[src/rtl/addr_seq_ctrl_pkg.sv]
// Shared encodings for the operand-address sequencer: FSM states and the
// code points it drives onto the address block's BaseSel / Baseen inputs.
package addr_seq_ctrl_pkg;

    // FSM state encoding
    localparam logic [2:0] S_IDLE  = 3'd0;
    localparam logic [2:0] S_LDB1  = 3'd1;
    localparam logic [2:0] S_LDB2  = 3'd2;
    localparam logic [2:0] S_READ  = 3'd3;
    localparam logic [2:0] S_WAIT  = 3'd4;
    localparam logic [2:0] S_WRITE = 3'd5;
    localparam logic [2:0] S_DONE  = 3'd6;

    // BaseSel codes understood by the address block
    localparam logic [2:0] BASE_RD1  = 3'd0;
    localparam logic [2:0] BASE_RD2  = 3'd1;
    localparam logic [2:0] BASE_FIX0 = 3'd2;
    localparam logic [2:0] BASE_ROM  = 3'd3;
    localparam logic [2:0] BASE_FIX1 = 3'd4;
    localparam logic [2:0] BASE_FIX2 = 3'd5;
    localparam logic [2:0] BASE_FIX3 = 3'd6;
    localparam logic [2:0] BASE_FIX4 = 3'd7;

    // Baseen codes: which read-base register latches the ROM output
    localparam logic [1:0] BEN_NONE = 2'd0;
    localparam logic [1:0] BEN_RD1  = 2'd1;
    localparam logic [1:0] BEN_RD2  = 2'd2;

endpackage

[src/rtl/addr_seq_ctrl.sv]
// Operand-address sequencer for multi-word field operations. Loads both
// read bases from the base-pointer ROM, interleaves operand-1/operand-2
// word reads, waits out datapath latency, then issues the result writes.
// All outputs are decoded from registered state only (Moore).
module addr_seq_ctrl
    import addr_seq_ctrl_pkg::*;
#(
    parameter int NWORDS = 9,
    parameter int WT_LAT = 4
) (
    input  logic       clk,
    input  logic       rst,
    input  logic       start,
    input  logic       abort,
    input  logic [3:0] src1_sel,
    input  logic [3:0] src2_sel,
    input  logic [2:0] dst_sel,
    output logic [3:0] ROMBaseSel,
    output logic [2:0] BaseSel,
    output logic       OffsetSel,
    output logic [1:0] Baseen,
    output logic [4:0] RdOffset,
    output logic [5:0] WtOffset,
    output logic       suspend,
    output logic       address_carryin,
    output logic       rd_valid,
    output logic       rd_op,
    output logic       mem_we,
    output logic       busy,
    output logic       done
);

    localparam logic [4:0] LAST_WORD = 5'(NWORDS - 1);
    // WAIT counts down to 0, so it is preloaded one short of the latency
    localparam logic [3:0] WAIT_INIT = (WT_LAT == 0) ? 4'd0 : 4'(WT_LAT - 1);

    logic [2:0] state;
    logic [4:0] cnt;
    logic       phase;
    logic [3:0] wcnt;
    logic [3:0] src1_q;
    logic [3:0] src2_q;
    logic [2:0] dst_q;

    // State, counters and captured selectors
    always_ff @(posedge clk or posedge rst) begin
        if (rst) begin
            state  <= S_IDLE;
            cnt    <= '0;
            phase  <= 1'b0;
            wcnt   <= '0;
            src1_q <= '0;
            src2_q <= '0;
            dst_q  <= '0;
        end else if (abort) begin
            // abort beats start in IDLE and ends any run without a done pulse
            state <= S_IDLE;
        end else begin
            case (state)
                S_IDLE: begin
                    if (start) begin
                        src1_q <= src1_sel;
                        src2_q <= src2_sel;
                        dst_q  <= dst_sel;
                        state  <= S_LDB1;
                    end
                end
                S_LDB1: state <= S_LDB2;
                S_LDB2: begin
                    cnt   <= '0;
                    phase <= 1'b0;
                    state <= S_READ;
                end
                S_READ: begin
                    phase <= ~phase;
                    if (phase) begin
                        if (cnt == LAST_WORD) begin
                            cnt <= '0;
                            if (WT_LAT == 0) begin
                                state <= S_WRITE;
                            end else begin
                                wcnt  <= WAIT_INIT;
                                state <= S_WAIT;
                            end
                        end else begin
                            cnt <= cnt + 5'd1;
                        end
                    end
                end
                S_WAIT: begin
                    if (wcnt == 4'd0) begin
                        cnt   <= '0;
                        state <= S_WRITE;
                    end else begin
                        wcnt <= wcnt - 4'd1;
                    end
                end
                S_WRITE: begin
                    if (cnt == LAST_WORD) state <= S_DONE;
                    else                  cnt   <= cnt + 5'd1;
                end
                S_DONE:  state <= S_IDLE;
                default: state <= S_IDLE;
            endcase
        end
    end

    // Output decode from state, word counter, phase and captured selectors
    always_comb begin
        ROMBaseSel      = '0;
        BaseSel         = BASE_RD1;
        OffsetSel       = 1'b0;
        Baseen          = BEN_NONE;
        RdOffset        = '0;
        WtOffset        = '0;
        suspend         = (state != S_IDLE);
        address_carryin = 1'b0;
        rd_valid        = 1'b0;
        rd_op           = 1'b0;
        mem_we          = 1'b0;
        busy            = (state != S_IDLE);
        done            = 1'b0;
        case (state)
            S_LDB1: begin
                ROMBaseSel = src1_q;
                Baseen     = BEN_RD1;
            end
            S_LDB2: begin
                ROMBaseSel = src2_q;
                Baseen     = BEN_RD2;
            end
            S_READ: begin
                rd_valid = 1'b1;
                rd_op    = phase;
                BaseSel  = phase ? BASE_RD2 : BASE_RD1;
                RdOffset = cnt;
            end
            S_WRITE: begin
                OffsetSel = 1'b1;
                BaseSel   = dst_q;
                WtOffset  = {1'b0, cnt};
                mem_we    = 1'b1;
            end
            S_DONE:  done = 1'b1;
            default: ;
        endcase
    end

endmodule

[config.mk]
export PLATFORM = ihp-sg13g2
export DESIGN_NAME = addr_seq_ctrl
export DESIGN_NICKNAME = d
export VERILOG_FILES = /design/src/rtl/addr_seq_ctrl_pkg.sv /design/src/rtl/addr_seq_ctrl.sv
export SDC_FILE = /design/constraint.sdc
export NUM_CORES = 1
export LEC_CHECK = 0
export ABC_AREA = 1
export BUFFER_PORTS_ARGS = -buffer_cell sg13g2_buf_2
export CORE_ASPECT_RATIO = 0.9
export CORE_MARGIN = 22
export CORE_UTILIZATION = 48
export DETAILED_ROUTE_END_ITERATION = 10
export PLACE_DENSITY = 0.77
export SLEW_MARGIN = 20
export SYNTH_ARGS = -nofsm -noshare
export SYNTH_HDL_FRONTEND = slang
export SYNTH_SLANG_ARGS = --single-unit
[constraint.sdc]
create_clock -name clk -period 1 [get_ports clk]
set_clock_uncertainty 0.1 [all_clocks]
set_input_delay 0.15 -clock clk [delete_from_list [all_inputs] [get_ports clk]]
set_output_delay 0.15 -clock clk [all_outputs]
set_load 0.02 [all_outputs]
==> summary.json, run 1 <==
{
  "outcome": {"value": "complete, but fails checks"},
  "violations": {"value": "setup timing"},
  "post_synth_inst_count": {"value": 195},
  "max_stage_delay": {"value": 230, "unit": "ps"},
  "routed_metal4_length": {"value": 686, "unit": "microns"},
  "post-route-worst-setup-slack": {"value": -305, "unit": "ps"},
  "postSynthRegisterBits": {"value": 24},
  "drt-vias-per-instance": {"value": 5.55},
  "seq_power_share": {"value": 42.7, "unit": "%"},
  "finalMaxSlewViolations": {"value": 0},
  "timing.final.crit_period": {"value": 1300, "unit": "ps"},
  "power.internal": {"value": 0.00310, "unit": "W"},
  "nWellTaps": {"value": 0},
  "antenna_cells_inserted": {"value": 0},
  "worstSetupPathType": {"value": "reg -> reg"},
  "cts_hold_buffers": {"value": 0},
  "cp.required": {"value": 980, "unit": "ps"},
  "clock_latency": {"value": 190, "unit": "ps"},
  "routed.top_layer": {"value": "Metal5"},
  "fmax": {"value": 0.766, "unit": "GHz"},
  "end_kind": {"value": "flip-flop"},
  "route.detailed.drc": {"value": 0},
  "netSwitchingFraction": {"value": 30.7, "unit": "%"},
  "numCtsBuffers": {"value": 5},
  "portBuffers": {"value": 40},
  "route.vias.total": {"value": 1764},
  "cap_violations": {"value": 0},
  "clock_sinks": {"value": 24},
  "layout_worst_path_cycle_share": {"value": 130, "unit": "%"},
  "setup_viol": {"value": 50},
  "placed_cell_area": {"value": 3340, "unit": "sq um"},
  "yosysTopAreaCell": {"value": "dfrbpq_1"},
  "pre_cts_ws": {"value": -108, "unit": "ps"},
  "cpMaxStageDelayCell": {"value": "dfrbpq_2"},
  "clk_path_buf_depth": {"value": 2},
  "power.static_leakage": {"value": 108, "unit": "nW"},
  "clock_power_share": {"value": 9.7, "unit": "%"},
  "grt.total_usage": {"value": 7.12, "unit": "%"},
  "layout-area-overhead-vs-synth": {"value": 59.4, "unit": "%"},
  "cp.arrival": {"value": 1280, "unit": "ps"},
  "layout-drive-gt1-share": {"value": 41.8, "unit": "%"},
  "synth_area_leaders": {"value": "dfrbpq_1 (45%), nand2_1 (11%), nor2_1 (8.5%)"},
  "antenna_violations_before_repair": {"value": 0},
  "worst_slew_pin_slew": {"value": 193, "unit": "ps"},
  "yosysUniqueCellTypes": {"value": 23},
  "startpoint_type": {"value": "flip-flop"},
  "cts.clk_slew.worst_paths": {"value": 50, "unit": "ps"},
  "netlist_top_cells_count": {"value": "nand2_1 (40), nor2_1 (31), dfrbpq_1 (24)"},
  "ant_nets": {"value": 0},
  "total_power": {"value": 0.00448, "unit": "W"},
  "avg_cell_area_syn": {"value": 13.5, "unit": "sq um"},
  "synth-seq-area-share": {"value": 44.5, "unit": "%"},
  "drv_fanout": {"value": 0},
  "fin_area": {"value": 4210, "unit": "sq um"},
  "grt_setup_unrepaired": {"value": "true"},
  "die_height": {"value": 114, "unit": "microns"},
  "initial_utilization": {"value": 49.9, "unit": "%"},
  "critPathTopFamily": {"value": "simple AND/OR/NAND/NOR gates"},
  "die_x": {"value": 122, "unit": "microns"},
  "cts_root_buf": {"value": "buf_4"},
  "grt_first_pass_wirelength": {"value": 10900, "unit": "microns"},
  "synth_most_common_cell": {"value": "nand2_1"},
  "metal2Wirelength": {"value": 3820, "unit": "microns"},
  "cts_tree": {"value": "built"},
  "synth_top_cell_area_share": {"value": 44.5, "unit": "%"},
  "synth-warning-count": {"value": 1},
  "setup_tns": {"value": -10920, "unit": "ps"},
  "core": {"value": 5290, "unit": "sq um"},
  "io_pins": {"value": 43},
  "synth_ff_type": {"value": "dfrbpq_1"},
  "critical-path-top-cell-by-count": {"value": "buf_1"},
  "placement_rows": {"value": 18},
  "path_cells": {"value": "inv_4 > buf_1 > nor2_2 > nand2_2 > buf_1 > buf_1 > nand3_1 > buf_4 > nand2_2 > nand2_1 > nand2_1"},
  "metal3_length": {"value": 2930, "unit": "microns"},
  "number_of_global_route_vias_before_repair": {"value": 1711},
  "worst_hold_path_type": {"value": "in -> reg"},
  "sw_pwr": {"value": 0.00138, "unit": "W"},
  "path_buf_inv": {"value": 5},
  "hpwl": {"value": 4600, "unit": "microns"},
  "final_global_route_overflow_total": {"value": 0},
  "synth.cell_area": {"value": 2640, "unit": "sq um"},
  "globalplace.congestion": {"value": 0.523},
  "routed_wirelength": {"value": 7460, "unit": "microns"},
  "die_footprint": {"value": 14000, "unit": "sq um"},
  "power_density": {"value": 1060, "unit": "nW/um^2"},
  "cp_max_fo": {"value": 5},
  "detail_route.iter0.violations": {"value": 149},
  "cts-htree-levels": {"value": 2},
  "dr.pass1.iters": {"value": 4},
  "hold_slack": {"value": 32.2, "unit": "ps"},
  "final-hold-violation-count": {"value": 0},
  "slew_headroom": {"value": 92.3, "unit": "%"},
  "routed_wire_length_per_instance": {"value": 23.5, "unit": "microns"},
  "peakVddDrop": {"value": 0.0130, "unit": "V"},
  "share_comb_of_total_power": {"value": 47.5, "unit": "%"},
  "layout.nets": {"value": 332},
  "grt_max_degree": {"value": 9}
}
==> sequential cells by signal (all words and copies together), names as in the netlist <==
signal / count
cnt: 5
phase: 1
src2_q: 4
src1_q: 4
dst_q: 3
state: 3
wcnt: 4
==> final timing paths <==
kind	from	to	slack, ps	cells past startpoint
min in group asynchronous	rst	dst_q[0]	160	2
setup reg to reg	state[1]	cnt[3]	-300	11
hold reg to reg	wcnt[3]	wcnt[3]	180	2
hold / removal	src2_sel[2]	src2_q[2]	30	3
setup / recovery	state[1]	cnt[3]	-300	11
max in group asynchronous	rst	cnt[0]	430	3
==> kinds of logic (layout without fill, tap and decap cells) <==
logic type,after synthesis,after routing,synth area share [%]
AOI/OAI and AO/OA,19,19,6.80
DFF,24,24,44.5
xor gates and xnor gates,2,2,1.10
buffers and inverters,34,156,9.55
muxes,6,6,4.12
and+or+nand+nor,109,109,33.6
other,1,2,0.275
==> cell usage in the layout, fill, tap and decap left out, types with 2 or more instances in the layout <==
| master | instances |
|---|---|
| mux2_1 | 6 |
| buf_8 | 19 |
| nand4_1 | 4 |
| inv_1 | 19 |
| nor2_1 | 10 |
| a21o_1 | 2 |
| nand2_1 | 30 |
| nor3_2 | 2 |
| buf_4 | 9 |
| nor2_2 | 22 |
| buf_2 | 49 |
| dfrbpq_1 | 21 |
| tielo | 2 |
| dfrbpq_2 | 3 |
| inv_4 | 5 |
| nor2b_2 | 3 |
| buf_1 | 51 |
| nand3_1 | 17 |
| nor3_1 | 3 |
| buf_16 | 2 |
| a21oi_1 | 9 |
| o21ai_1 | 7 |
| nand2_2 | 16 |
==> worst min-delay path: stages <==
cell and delay [ps]:
buf_2 60, nor2_1 50, a21oi_1 30
==> per-layer routing <==
metal / vias to the layer above / GRT usage (%)
Metal4: 3 / 0.281
Metal5: - / 0
Metal1: 876 / -
Metal3: 95 / 9.99
Metal2: 790 / 19.5
==> cell type report <==
type                    instances  area (sq um)
clock buffers                   8          94.3
fillers                       223          1080
inverters                      26           183
multi-input cells             136          1340
flip-flops and latches         24          1180
tie cells                       2          14.5
repair buffers                122          1390
==> metrics by stage <==
stage               cells  utilization (%)
finish                318             79.5
global route          318             79.5
CTS                   310             74.9
detailed placement    276             63.1
global placement      276             63.1
floorplan             196                -
==> power groups by stage <==
stage / clock network [W] / logic (W) / registers (W)
floorplan: 0 / 0.000820 / 0.00193
global placement: 0 / 0.00132 / 0.00191
detailed placement: 0 / 0.00135 / 0.00191
CTS: 0.000438 / 0.00177 / 0.00190
global route: 0.000483 / 0.00229 / 0.00193
finish: 0.000436 / 0.00213 / 0.00191
==> what timing repair did <==
action,4_1_cts,5_1_grt
setup endpoints to repair,40,50
pin swaps,16,11
gates resized for setup,55,30
setup buffers,29,12
(Power assumes the default switching activity.)
==> run 2, diff against run 1 <==
--- a/config.mk
+++ b/config.mk
@@ -7,4 +7,5 @@
 export LEC_CHECK = 0
 export ABC_AREA = 1
+export ABC_CLOCK_PERIOD_IN_PS = 1000
 export BUFFER_PORTS_ARGS = -buffer_cell sg13g2_buf_2
 export CORE_ASPECT_RATIO = 0.9
==> constraint.sdc (replaced) <==
create_clock -name clk -period 1 [get_ports clk]
set_clock_uncertainty 0.1 [all_clocks]
set_input_delay 0.15 -clock clk [delete_from_list [all_inputs] [get_ports clk]]
set_output_delay 0.15 -clock clk [all_outputs]
set_load 0.01 [all_outputs]
==> summary.json, run 2 (synthesis results as in run 1) <==
{
  "outcome": {"value": "complete, but fails checks"},
  "violations": {"value": "setup timing"},
  "globalplace.congestion": {"value": 0.525},
  "routed_wire_length_per_instance": {"value": 20.8, "unit": "microns"},
  "layout-drive-gt1-share": {"value": 37.9, "unit": "%"},
  "routed_metal4_length": {"value": 241, "unit": "microns"},
  "die_height": {"value": 114, "unit": "microns"},
  "antenna_cells_inserted": {"value": 0},
  "layout-area-overhead-vs-synth": {"value": 50.2, "unit": "%"},
  "postLayoutCoreUtil": {"value": 75.0, "unit": "%"},
  "final-hold-violation-count": {"value": 0},
  "largest_reg_flops": {"value": 5},
  "cts_root_buf": {"value": "buf_4"},
  "metal2Wirelength": {"value": 3560, "unit": "microns"},
  "worst_slew_pin_slew": {"value": 145, "unit": "ps"},
  "clock_latency": {"value": 200, "unit": "ps"},
  "power.static_leakage": {"value": 113, "unit": "nW"},
  "die_footprint": {"value": 14000, "unit": "sq um"},
  "cap_violations": {"value": 0},
  "layout.nets": {"value": 323},
  "timing.final.crit_period": {"value": 1180, "unit": "ps"},
  "power.internal": {"value": 0.00292, "unit": "W"},
  "clock_sinks": {"value": 24},
  "route.vias.total": {"value": 1604},
  "cts_tree": {"value": "built"},
  "io_pins": {"value": 43},
  "post-route-worst-setup-slack": {"value": -175, "unit": "ps"},
  "setup_viol": {"value": 48},
  "grt.total_usage": {"value": 6.28, "unit": "%"},
  "cp.arrival": {"value": 930, "unit": "ps"},
  "placement_rows": {"value": 18},
  "placed_cell_area": {"value": 3340, "unit": "sq um"},
  "worstSetupPathType": {"value": "reg -> out"},
  "worst_hold_path_type": {"value": "in -> reg"},
  "cp_max_fo": {"value": 3},
  "dr.pass1.iters": {"value": 4},
  "route.detailed.drc": {"value": 0},
  "fmax": {"value": 0.851, "unit": "GHz"},
  "final_global_route_overflow_total": {"value": 0},
  "antenna_violations_before_repair": {"value": 0},
  "cp.required": {"value": 750, "unit": "ps"},
  "layout_worst_path_cycle_share": {"value": 118, "unit": "%"},
  "portBuffers": {"value": 40},
  "detail_route.iter0.violations": {"value": 77},
  "pre_cts_ws": {"value": -111, "unit": "ps"},
  "share_comb_of_total_power": {"value": 43.1, "unit": "%"},
  "grt_first_pass_wirelength": {"value": 9430, "unit": "microns"},
  "cts.clk_slew.worst_paths": {"value": 50, "unit": "ps"},
  "initial_utilization": {"value": 49.9, "unit": "%"},
  "die_x": {"value": 122, "unit": "microns"},
  "number_of_global_route_vias_before_repair": {"value": 1495},
  "end_kind": {"value": "output pin"},
  "multiInputGateArea": {"value": 1320, "unit": "sq um"},
  "metal3_length": {"value": 2640, "unit": "microns"},
  "cts_hold_buffers": {"value": 0},
  "sw_pwr": {"value": 0.00118, "unit": "W"},
  "seq_cell_area": {"value": 1180, "unit": "sq um"},
  "slew_headroom": {"value": 94.2, "unit": "%"},
  "clock_power_share": {"value": 10.3, "unit": "%"},
  "core": {"value": 5290, "unit": "sq um"},
  "hpwl": {"value": 4620, "unit": "microns"},
  "netSwitchingFraction": {"value": 28.9, "unit": "%"},
  "most_common_library_cell_in_the_layout_ignoring_fill_and_taps": {"value": "buf_1"},
  "startpoint_type": {"value": "flip-flop"},
  "regToRegSetupSlack": {"value": -180, "unit": "ps"},
  "seq_power_share": {"value": 46.6, "unit": "%"},
  "fin_area": {"value": 3970, "unit": "sq um"},
  "mostFrequentLayoutCells": {"value": "buf_1 (52), buf_2 (46), nand2_1 (31)"},
  "routed_wirelength": {"value": 6440, "unit": "microns"},
  "drv_fanout": {"value": 0},
  "nWellTaps": {"value": 0},
  "ant_nets": {"value": 0},
  "power_density": {"value": 1030, "unit": "nW/um^2"},
  "regMostFlops": {"value": "cnt"},
  "grt_max_degree": {"value": 9},
  "numCtsBuffers": {"value": 5},
  "peakVddDrop": {"value": 0.0128, "unit": "V"},
  "fillCellCount": {"value": 248},
  "grt_setup_unrepaired": {"value": "true"},
  "total_power": {"value": 0.00410, "unit": "W"},
  "drt-vias-per-instance": {"value": 5.19},
  "clk_path_buf_depth": {"value": 2},
  "cts-htree-levels": {"value": 2},
  "finalMaxSlewViolations": {"value": 0}
}
-- run 2: cell count changes in the layout (fill, tap and decap cells not counted), moves of 2 or more --
| cell | change |
|---|---|
| buf_16 | -2 |
| buf_2 | -3 |
| buf_4 | -2 |
| buf_8 | -3 |
| nor2_1 | +5 |
| nor2_2 | -5 |
-- run 2: final cells by class --
cell class,count,area share (%)
multi-input cells,136,33.3
repair buffers,113,29.7
flip-flops and latches,24,29.8
clock buffers,8,2.38
tie cells,2,0.366
inverters,26,4.48
-- run 2: path summary, 6_finish.rpt --
| path | depth (start not counted) | startpoint | end |
|---|---|---|---|
| worst max-delay path | 7 | state[1] | mem_we |
| worst min-delay path | 3 | dst_sel[2] | dst_q[2] |
| worst max register to register | 10 | state[1] | cnt[2] |
| worst min register to register | 2 | wcnt[3] | wcnt[3] |
| max in group asynchronous | 4 | rst | src1_q[1] |
| min in group asynchronous | 2 | rst | wcnt[0] |
-- run 2: power by group through the flow --
stage | logic [W] | clock network [W] | registers, W
finish | 0.00177 | 0.000424 | 0.00191
detailed placement | 0.00127 | 0 | 0.00192
floorplan | 0.000734 | 0 | 0.00192
global placement | 0.00124 | 0 | 0.00190
global route | 0.00193 | 0.000470 | 0.00194
CTS | 0.00152 | 0.000440 | 0.00191
-- run 2: what timing repair did --
| action | CTS | global route |
|---|---|---|
| gates resized for setup | 34 | 38 |
| setup buffers | 13 | 13 |
| endpoints found under the setup margin | 49 | 50 |
| pin swaps | 2 | 13 |
-- run 2: critical path, cell delays in order (launching register included) --
cell and delay, ps:
dfrbpq_2 210, inv_4 30, nand3_1 110, buf_2 120
inv_4 30, buf_1 80, buf_8 80, buf_2 80
-- run 2: through the flow --
stage	instances	hold WS [ps]	setup TNS [ps]
3_3_place_gp	280	167	-1460
3_5_place_dp	280	178	-2370
4_1_cts	300	19.7	-5530
5_1_grt	309	11.9	-9970
2_1_floorplan	196	131	-126
6_report	309	30.3	-6110
-- run 2: layer usage --
layer,part of all wire [%],GRT usage (%),vias to the layer above
Metal4,3.7,0,0
Metal5,0,0,-
Metal3,41,9.31,36
Metal1,-,-,862
Metal2,55,16.8,706
